--- config.mk ---
export PLATFORM = asap7
export DESIGN_NAME = car_request_conditioner
export DESIGN_NICKNAME = d
export VERILOG_FILES = /design/src/rtl/car_request_conditioner.sv
export SDC_FILE = /design/constraint.sdc
export NUM_CORES = 1
export LEC_CHECK = 0
export ABC_AREA = 1
export BUFFER_PORTS_ARGS = -buffer_cell BUFx2_ASAP7_75t_R
export CAP_MARGIN = 20
export CORE_ASPECT_RATIO = 0.6
export CORE_MARGIN = 1
export CORE_UTILIZATION = 63
export CORNER = TC
export CTS_CLUSTER_DIAMETER = 10
export DETAILED_ROUTE_END_ITERATION = 6
export PLACE_DENSITY_LB_ADDON = 0.1
export SYNTH_ARGS = -nofsm -noshare
export SYNTH_HDL_FRONTEND = slang
export SYNTH_HIERARCHICAL = 1
export SYNTH_MINIMUM_KEEP_SIZE = 0
export SYNTH_SLANG_ARGS = --single-unit
--- constraint.sdc ---
# times in ps, capacitances in fF
create_clock -name clk -period 680 [get_ports clk]
set_input_delay 102 -clock clk [delete_from_list [all_inputs] [get_ports clk]]
set_output_delay 102 -clock clk [all_outputs]
set_load 2 [all_outputs]
--- src/rtl/car_request_conditioner.sv ---
// Conditions the raw north/east car sensors into held arbiter requests.
// Each direction has a synchronizer, a debounce filter, a request FSM, a wait counter and a starve flag.

module car_request_dir #(
    parameter int DEB_CYCLES   = 4,
    parameter int WAIT_W       = 8,
    parameter int STARVE_LIMIT = 200
) (
    input  logic              clk,
    input  logic              rst_n,
    input  logic              sensor,
    input  logic              grant,
    input  logic              hold,
    output logic              req,
    output logic [WAIT_W-1:0] wait_cnt,
    output logic              starve
);

    typedef enum logic [1:0] {
        ST_IDLE  = 2'd0,
        ST_PEND  = 2'd1,
        ST_SERVE = 2'd2
    } state_e;

    localparam logic [3:0]        DEB_LAST  = 4'(DEB_CYCLES - 1);
    localparam logic [WAIT_W-1:0] WAIT_MAX  = {WAIT_W{1'b1}};
    localparam logic [WAIT_W-1:0] LIMIT     = WAIT_W'(STARVE_LIMIT);
    localparam logic [WAIT_W-1:0] WAIT_ONE  = {{(WAIT_W-1){1'b0}}, 1'b1};

    // The wait count pins at its maximum instead of wrapping back to zero.
    function automatic logic [WAIT_W-1:0] sat_inc(input logic [WAIT_W-1:0] v);
        logic [WAIT_W-1:0] r;
        if (v == WAIT_MAX) begin
            r = v;
        end else begin
            r = v + WAIT_ONE;
        end
        return r;
    endfunction

    logic [1:0]        sync_q, sync_d;
    logic              filt_q, filt_d;
    logic [3:0]        stab_q, stab_d;
    state_e            state_q, state_d;
    logic [WAIT_W-1:0] wait_q, wait_d;
    logic              req_q, req_d;
    logic              starve_q, starve_d;
    logic              synced_s;

    assign synced_s = sync_q[1];

    // Two-stage synchronizer shift for the asynchronous sensor.
    always_comb begin
        sync_d = {sync_q[0], sensor};
    end

    // Debounce: adopt the synchronized level only after DEB_CYCLES consecutive mismatches.
    always_comb begin
        filt_d = filt_q;
        stab_d = stab_q;
        if (synced_s != filt_q) begin
            if (stab_q >= DEB_LAST) begin
                filt_d = synced_s;
                stab_d = 4'd0;
            end else begin
                stab_d = stab_q + 4'd1;
            end
        end else begin
            stab_d = 4'd0;
        end
    end

    // Request FSM next state; a conflicting double grant freezes it for the cycle.
    always_comb begin
        state_d = state_q;
        if (hold) begin
            state_d = state_q;
        end else begin
            case (state_q)
                ST_IDLE: begin
                    if (filt_q && grant) begin
                        state_d = ST_SERVE;
                    end else if (filt_q) begin
                        state_d = ST_PEND;
                    end else begin
                        state_d = ST_IDLE;
                    end
                end
                ST_PEND: begin
                    if (grant) begin
                        state_d = ST_SERVE;
                    end else begin
                        state_d = ST_PEND;
                    end
                end
                ST_SERVE: begin
                    if (grant) begin
                        state_d = ST_SERVE;
                    end else if (filt_q) begin
                        state_d = ST_PEND;
                    end else begin
                        state_d = ST_IDLE;
                    end
                end
                default: state_d = ST_IDLE;
            endcase
        end
    end

    // Wait counter, request and starve flag; starve compares the next count so it tracks wait_cnt exactly.
    always_comb begin
        wait_d = wait_q;
        if (hold) begin
            wait_d = wait_q;
        end else if (state_q == ST_PEND) begin
            if (state_d != ST_PEND) begin
                wait_d = {WAIT_W{1'b0}};
            end else begin
                wait_d = sat_inc(wait_q);
            end
        end else begin
            wait_d = {WAIT_W{1'b0}};
        end
        req_d    = (state_d == ST_PEND);
        starve_d = (wait_d >= LIMIT);
    end

    // State registers for this direction.
    always_ff @(posedge clk or negedge rst_n) begin
        if (!rst_n) begin
            sync_q   <= 2'b00;
            filt_q   <= 1'b0;
            stab_q   <= 4'd0;
            state_q  <= ST_IDLE;
            wait_q   <= {WAIT_W{1'b0}};
            req_q    <= 1'b0;
            starve_q <= 1'b0;
        end else begin
            sync_q   <= sync_d;
            filt_q   <= filt_d;
            stab_q   <= stab_d;
            state_q  <= state_d;
            wait_q   <= wait_d;
            req_q    <= req_d;
            starve_q <= starve_d;
        end
    end

    assign req      = req_q;
    assign wait_cnt = wait_q;
    assign starve   = starve_q;

endmodule

module car_request_conditioner #(
    parameter int DEB_CYCLES   = 4,
    parameter int WAIT_W       = 8,
    parameter int STARVE_LIMIT = 200
) (
    input  logic              clk,
    input  logic              rst_n,
    input  logic              sn,
    input  logic              se,
    input  logic              gn,
    input  logic              ge,
    output logic              cn,
    output logic              ce,
    output logic [WAIT_W-1:0] wait_n,
    output logic [WAIT_W-1:0] wait_e,
    output logic [1:0]        starve,
    output logic              grant_err
);

    logic [1:0] rst_sync_q;
    logic       rst_int_n;
    logic       both_grant_s;
    logic       grant_err_q, grant_err_d;
    logic       starve_n_s, starve_e_s;

    // Reset asserts asynchronously but is released only on a clock edge.
    always_ff @(posedge clk or negedge rst_n) begin
        if (!rst_n) begin
            rst_sync_q <= 2'b00;
        end else begin
            rst_sync_q <= {rst_sync_q[0], 1'b1};
        end
    end

    assign rst_int_n    = rst_sync_q[1];
    assign both_grant_s = gn & ge;

    // Sticky record of the arbiter ever granting both directions at once.
    always_comb begin
        if (both_grant_s) begin
            grant_err_d = 1'b1;
        end else begin
            grant_err_d = grant_err_q;
        end
    end

    // Grant error flag register.
    always_ff @(posedge clk or negedge rst_int_n) begin
        if (!rst_int_n) begin
            grant_err_q <= 1'b0;
        end else begin
            grant_err_q <= grant_err_d;
        end
    end

    car_request_dir #(
        .DEB_CYCLES  (DEB_CYCLES),
        .WAIT_W      (WAIT_W),
        .STARVE_LIMIT(STARVE_LIMIT)
    ) u_north (
        .clk     (clk),
        .rst_n   (rst_int_n),
        .sensor  (sn),
        .grant   (gn),
        .hold    (both_grant_s),
        .req     (cn),
        .wait_cnt(wait_n),
        .starve  (starve_n_s)
    );

    car_request_dir #(
        .DEB_CYCLES  (DEB_CYCLES),
        .WAIT_W      (WAIT_W),
        .STARVE_LIMIT(STARVE_LIMIT)
    ) u_east (
        .clk     (clk),
        .rst_n   (rst_int_n),
        .sensor  (se),
        .grant   (ge),
        .hold    (both_grant_s),
        .req     (ce),
        .wait_cnt(wait_e),
        .starve  (starve_e_s)
    );

    assign starve    = {starve_e_s, starve_n_s};
    assign grant_err = grant_err_q;

endmodule

==> results of run 1 <==
-- cell usage in the layout, fill, tap and decap left out, drive strengths merged, types with 4 or more instances in the layout --
cell type	instances
OA21	4
BUF	35
NAND3	4
NAND2	30
OAI22	4
INV	51
OAI21	19
AND3	6
AND2	7
DFFASRHQN	37
TIEHI	38
AO21	4
NOR2	18
XOR2	4
-- layout make-up --
class	count	area, um^2	share of cell area [%]
multi-input cells	114	12.77	36.58
tie cells	38	1.662	4.760
repair buffers	27	1.983	5.678
flip-flops and latches	37	14.03	40.17
inverters	51	2.522	7.223
clock buffers	8	0.8456	2.422
well taps	38	1.108	3.173
-- through the flow --
step           total power, mW  util (%)  instances
6_report                0.1531     76.86        313
5_1_grt                 0.1592     76.86        313
4_1_cts                 0.1538     76.86        313
3_5_place_dp            0.1130     75.00        305
3_3_place_gp            0.1121     75.00        305
2_1_floorplan           0.1068         -        244
-- power groups by stage --
stage               registers (mW)  clock network (mW)  logic [mW]
finish                      0.0671              0.0416      0.0444
global route                0.0679              0.0446      0.0468
CTS                         0.0672              0.0422      0.0444
detailed placement          0.0689                   0      0.0442
global placement            0.0684                   0      0.0437
floorplan                   0.0675                   0      0.0393
-- registers in the layout (all words and copies together), names as in the netlist, 2 cells and up --
register,count
u_east/stab_q,2
u_east/sync_q,2
u_east/state_q,2
u_north/stab_q,2
u_north/state_q,2
u_north/wait_cnt,8
rst_sync_q,2
u_east/wait_cnt,8
u_north/sync_q,2
-- routing by layer --
layer	up-vias	global-route usage, %	part of all wire, %
M7	-	0	0
M6	0	0	0
M5	0	2.424	3.1
M4	23	3.216	12
M3	133	13.29	44
M2	1058	19.00	41
M1	727	-	-
-- Yosys cell counts (3+ instances only) --
cell and n:
INVx1 41, INVx3 4, XOR2x2 4, DFFASRHQNx1 37
AND2x2 7, NAND2x1 26, AND3x1 6, OAI21x1 19
OAI22x1 4, NOR2x1 12, NAND2x2 4, NOR2x2 6
OA21x2 4, AO21x1 4, TIEHIx1 3, INVx2 4
-- final timing paths --
kind	to	from	cells past startpoint
hold reg to reg	rst_sync_q[1]	rst_sync_q[0]	1
setup / recovery	wait_e[7]	u_east/wait_cnt[7]	2
max in group asynchronous	u_east/wait_cnt[1]	rst_sync_q[1]	2
hold / removal	rst_sync_q[0]	rst_n	1
setup reg to reg	u_north/wait_cnt[2]	u_north/wait_cnt[0]	7
min in group clk	rst_sync_q[1]	rst_sync_q[0]	1
-- cells by family after synthesis --
group           after synthesis  synth area share [%]
simple gates                 71                 25.07
buf+inv                      55                 10.60
compound gates               39                 15.20
flops                        37                 46.56
xor+xnor                      4                 2.130
other cells                   3                0.4356
-- worst register-to-register path, delay by kind of cell (launching register included) --
family          cells  stage delay, ps
flops               1              79
xor+xnor            1              32
simple gates        5             122
compound gates      1              13
==> metrics.txt, run 1 <==
ANT nets after route=0; Comb power frac=29.0%; core footprint=45.43 um^2; max-slew violations=0; M3 wire len=200 um; final worst-path cycle share=44.25%; pre-CTS WS=337.8 ps; fillers=255; DRC violations left=0; ranking of synthesized cells by area=DFFASRHQNx1 (47%), NAND2x1 (7.6%), OAI21x1 (7.4%); fin nets=280; yosys warns=34; final setup vio count=0; DRT iter0 DRCs=17; CP endpoint kind=output pin; Die Width=10.93 um; Switch Pwr=0.05410 mW; remaining global-route overflow=0; Die Area=80.37 um^2; cell family with the largest share of critical-path delay=flip-flops; Clock Tree Buf Depth=2; Worst-Margin Slew=104.4 ps; status=finished, final reports clean; CP Data Required Time=578 ps; Synth Cell Area=30.12 um^2; CTS root buffer=BUFx2; Placed Area=34.07 um^2; post-synth top area cell=DFFASRHQNx1; Final Hold Fails=0; CTS tree=done; Static Leak=23.51 nW; worst skew pair latency=52 ps; peak supply drop=1709 uV; Vias per Instance=6.201; maximum clock frequency=3.324 GHz; r2r setup slk=418 ps; post-CTS sizing=0; minimum clock period=300.9 ps; Worst EP arrival=199 ps; CP Launch Type=flip-flop; Int Pwr=0.09897 mW; Sw Share=35.34%; hpwl dp=369.1 um; wire per inst=1.460 um; max-cap violations=0; Hold Worst Slack=33.23 ps; WL M2=187 um; CP max-delay cell=DFFASRHQNx1; vias in the first global route=1735; CTS sink cnt=37; Flop pwr share=43.9%; Syn Area/Cell=0.1441 um^2; routability cong.=0.5351; Crit Path Class=flip-flop to output pin; Total Routing Usage GR=7.692%; Synth cell types=28; crit-path max cell delay=81 ps; clk slew on worst S/H paths=33 ps; CP max FO=4; pwr dens=4384 nW/um^2; share of the synthesized area in the top cell type=46.56%; antenna diode count=0; Post-CTS Setup Bufs=0; clock share of power=27.2%; worst path bufs/invs=2; Starting Density=66.30%; RSZ-0062 raised after global routing=false; first-pass GRT wire length=789 um; ratio of cells with drive above 1 in the final layout=26.91%; die height=7.356 um; FFs w/ async S/R, synth=100.0%; CTS Hold Bufs=0; largest net degree at the start of global routing=27; Hold WC Path Type=input port to asynchronous set/reset pin; TritonRoute pass-1 iters=3; # IOs=27; total negative slack=0 ps; H-tree depth=2; routed wire length=457 um; Port Buffers=26; Synth-to-Final Area Change=15.93%; synthesized flop and latch total=37; routed wl M4=54 um; Most used DFF post-synth=DFFASRHQNx1; Final Skew=4.787 ps; Seq/Total Area, Yosys=46.56%; relative slew slack=67.38%; Synth Instances=209; final setup margin=379.1 ps; CTS buffer count=5; worst-path cell chain=INVx1 -> BUFx2; placement row count=19; Vias=1941; final instance area=34.92 um^2
(Power assumes the default switching activity.)
==> inputs of run 2 (changes only) <==
Settings changed: ABC_AREA 1 to 0, CORE_UTILIZATION 63 to 57.
Clock period 680 ps to 290 ps, I/O delays scaled along.
==> metrics.txt, run 2 <==
Vias=1912 (was 1941); Final Non-Filler Cells=302 (was 313); H-tree depth=2 (unchanged); post-CTS sizing=0 (unchanged); fin nets=269 (was 280); FF-to-FF End=u_north/starve (was u_north/wait_cnt[2]); routed wire length=472 um (was 457 um); largest net degree at the start of global routing=16 (was 27); core footprint=45.99 um^2 (was 45.43 um^2); RSZ-0062 raised after global routing=false (unchanged); top-count cell post-synth=DFFASRHQNx1 (was INVx1); Multi-input gate area=10.94 um^2 (was 12.77 um^2); Worst-Margin Slew=60.48 ps (was 104.4 ps); simple-gate share of the synthesized area=16.77% (was 25.07%); Starting Density=60.12% (was 66.30%); synthesized flop and latch total=37 (unchanged); relative slew slack=81.10% (was 67.38%); Total Routing Usage GR=7.669% (was 7.692%); max-cap violations=0 (unchanged); Crit Path Class=flip-flop to flip-flop (was flip-flop to output pin); register area=14.03 um^2 (unchanged); XOR/XNOR Fraction of Synth Area=2.321% (was 2.130%); worst r2r path cells=5 (was 7); clk slew on worst S/H paths=30 ps (was 33 ps); Inst Count DP=288 (was 305); synth cell count leaders=DFFASRHQNx1 (37), INVx1 (32), AO21x1 (19) (was INVx1 (41), DFFASRHQNx1 (37), NAND2x1 (26)); total negative slack=0 ps (unchanged); CTS root buffer=BUFx2 (unchanged); Placed Area=32.25 um^2 (was 34.07 um^2); CP Launch Type=flip-flop (unchanged); wire per inst=1.563 um (was 1.460 um); Most used DFF post-synth=DFFASRHQNx1 (unchanged); ranking of synthesized cells by area=DFFASRHQNx1 (51%), AO21x1 (6.0%), INVx1 (5.1%) (was DFFASRHQNx1 (47%), NAND2x1 (7.6%), OAI21x1 (7.4%)); Seq/Total Area, Yosys=50.74% (was 46.56%); CTS sink cnt=37 (unchanged); final setup margin=24.68 ps (was 379.1 ps); Synth-to-Final Area Change=21.57% (was 15.93%); Worst EP arrival=301 ps (was 199 ps); final setup vio count=0 (unchanged); die height=7.394 um (was 7.356 um); vias in the first global route=1695 (was 1735); commonest non-fill, non-tap cell in the layout=TIEHIx1 (was INVx1); Vias per Instance=6.331 (was 6.201); Static Leak=23.89 nW (was 23.51 nW); pre-CTS WS=16.72 ps (was 337.8 ps); CP endpoint kind=flip-flop (was output pin); peak supply drop=4577 uV (was 1709 uV); CTS tree=done (unchanged); antenna diode count=0 (unchanged); status=finished, final reports clean (unchanged); Post-CTS Setup Bufs=0 (unchanged); yosys warns=34 (unchanged); routability cong.=0.5974 (was 0.5351); Final Skew=5.540 ps (was 4.787 ps); most frequent cells in the layout=TIEHIx1 (38), BUFx2 (37), DFFASRHQNx1 (37), INVx1 (32), AO21x1 (19) (was INVx1 (41), TIEHIx1 (38), DFFASRHQNx1 (37), BUFx2 (32), NAND2x1 (26)); pwr dens=11400 nW/um^2 (was 4384 nW/um^2); worst r2r src=u_north/wait_cnt[0] (unchanged); CP Data Required Time=326 ps (was 578 ps); Synth Cell Area=27.64 um^2 (was 30.12 um^2); FFs w/ async S/R, synth=100.0% (unchanged); fillers=261 (was 255); Synth cell types=30 (was 28); TritonRoute pass-1 iters=4 (was 3); Compound-Gate Fraction of Synth Area=20.46% (was 15.20%); max-slew violations=0 (unchanged); Die Width=10.99 um (was 10.93 um); minimum clock period=265.3 ps; r2r setup slk=25 ps (was 418 ps); maximum clock frequency=3.769 GHz; Clock Tree Buf Depth=2 (unchanged); placement row count=19 (unchanged); final instance area=33.61 um^2 (was 34.92 um^2); Adder-Cell Fraction of Synth Area=0% (unchanged); first-pass GRT wire length=784 um (was 789 um); CP max FO=6 (was 4); # IOs=27 (unchanged); final worst-path cycle share=91.49%; Die Area=81.26 um^2 (was 80.37 um^2); CTS buffer count=5 (unchanged); post-synth top area cell=DFFASRHQNx1 (unchanged); remaining global-route overflow=0 (unchanged); Hold WC Path Type=input port to asynchronous set/reset pin (unchanged); ANT nets after route=0 (unchanged); Port Buffers=26 (unchanged); DRT iter0 DRCs=62 (was 17); share of the synthesized area in the top cell type=50.74% (was 46.56%); largest family of logic cells by synthesized area=compound AO/OA/AOI/OAI gates (was simple AND/OR/NAND/NOR gates); Syn Area/Cell=0.1486 um^2 (was 0.1441 um^2); worst skew pair latency=52 ps (about the same); Final Hold Fails=0 (unchanged); hpwl dp=373.3 um (was 369.1 um); DRC violations left=0 (unchanged); Synth Instances=186 (was 209); ratio of cells with drive above 1 in the final layout=34.09% (was 26.91%)
==> run 2: cell types whose count changed in the layout (fill, tap and decap cells not counted), moves of 5 or more <==
cell	previous run	this run
OA21x2	4	12
NAND2x1	26	0
AO21x1	4	19
BUFx3	1	12
NOR2x2	6	1
OAI21x1	19	8
AND3x1	6	1
INVx1	41	32
BUFx2	32	37
OR4x1	0	8
==> run 2: where the power goes <==
| group | internal, mW | switching, mW | leakage (nW) |
|---|---|---|---|
| Combinational | 0.0618 | 0.0520 | 16.9 |
| Sequential | 0.141 | 0.0272 | 5.82 |
| Clock | 0.0549 | 0.0468 | 1.13 |
==> run 2: cell type report <==
type	count	share of cell area, %
Clock buffer	8	2.733
Inverter	35	4.685
Multi-Input combinational cell	102	32.54
Sequential cell	37	41.74
Tap cell	38	3.297
Tie cell	38	4.946
Timing Repair Buffer	44	10.07
==> run 2: cell families after synthesis <==
kind of cell / count (synthesis)
simple gates: 46
xor+xnor: 4
buf+inv: 44
flops: 37
compound gates: 52
other cells: 3
==> run 2: per-layer routing <==
metal  track usage, %  vias to the layer above  routed length, um
M1                  -                      729                  -
M2              19.61                     1015                192
M3              12.02                      146                192
M4              4.316                       22                 72
M5              2.129                        0                 15
M6                  0                        0                  0
M7                  0                        -                  0
==> run 2: how the worst max path moves through the flow <==
stage,from,endpoint,slack [ps],cells past startpoint
3_3_place_gp,gn,u_north/starve,21,7
5_1_grt,u_north/state_q[0],u_north/starve,19,5
2_1_floorplan,gn,u_north/starve,43,6
3_5_place_dp,gn,u_east/starve,17,7
6_report,u_north/wait_cnt[0],u_north/starve,25,5
4_1_cts,u_north/state_q[0],u_north/starve,26,5
==> run 2: critical path, cell delays in order (launching register included) <==
cell and delay, ps:
DFFASRHQNx1 77, OR4x1 66, NOR2x1 28, OA21x2 27, OA21x2 24, OA31x2 27
==> run 2: through the flow <==
| step | util (%) | hold slack (ps) | total power, mW |
|---|---|---|---|
| floorplan | - | 22.34 | 0.2662 |
| global placement | 70.13 | 36.07 | 0.2822 |
| detailed placement | 70.13 | 36.17 | 0.2836 |
| CTS | 72.76 | 2.672 | 0.3843 |
| global route | 73.08 | 1.263 | 0.3981 |
| finish | 73.08 | 6.728 | 0.3832 |
==> run 2: timing repair <==
item,CTS,global route
endpoints found under the hold margin,4,2
hold buffers,4,2
endpoints found under the setup margin,0,0
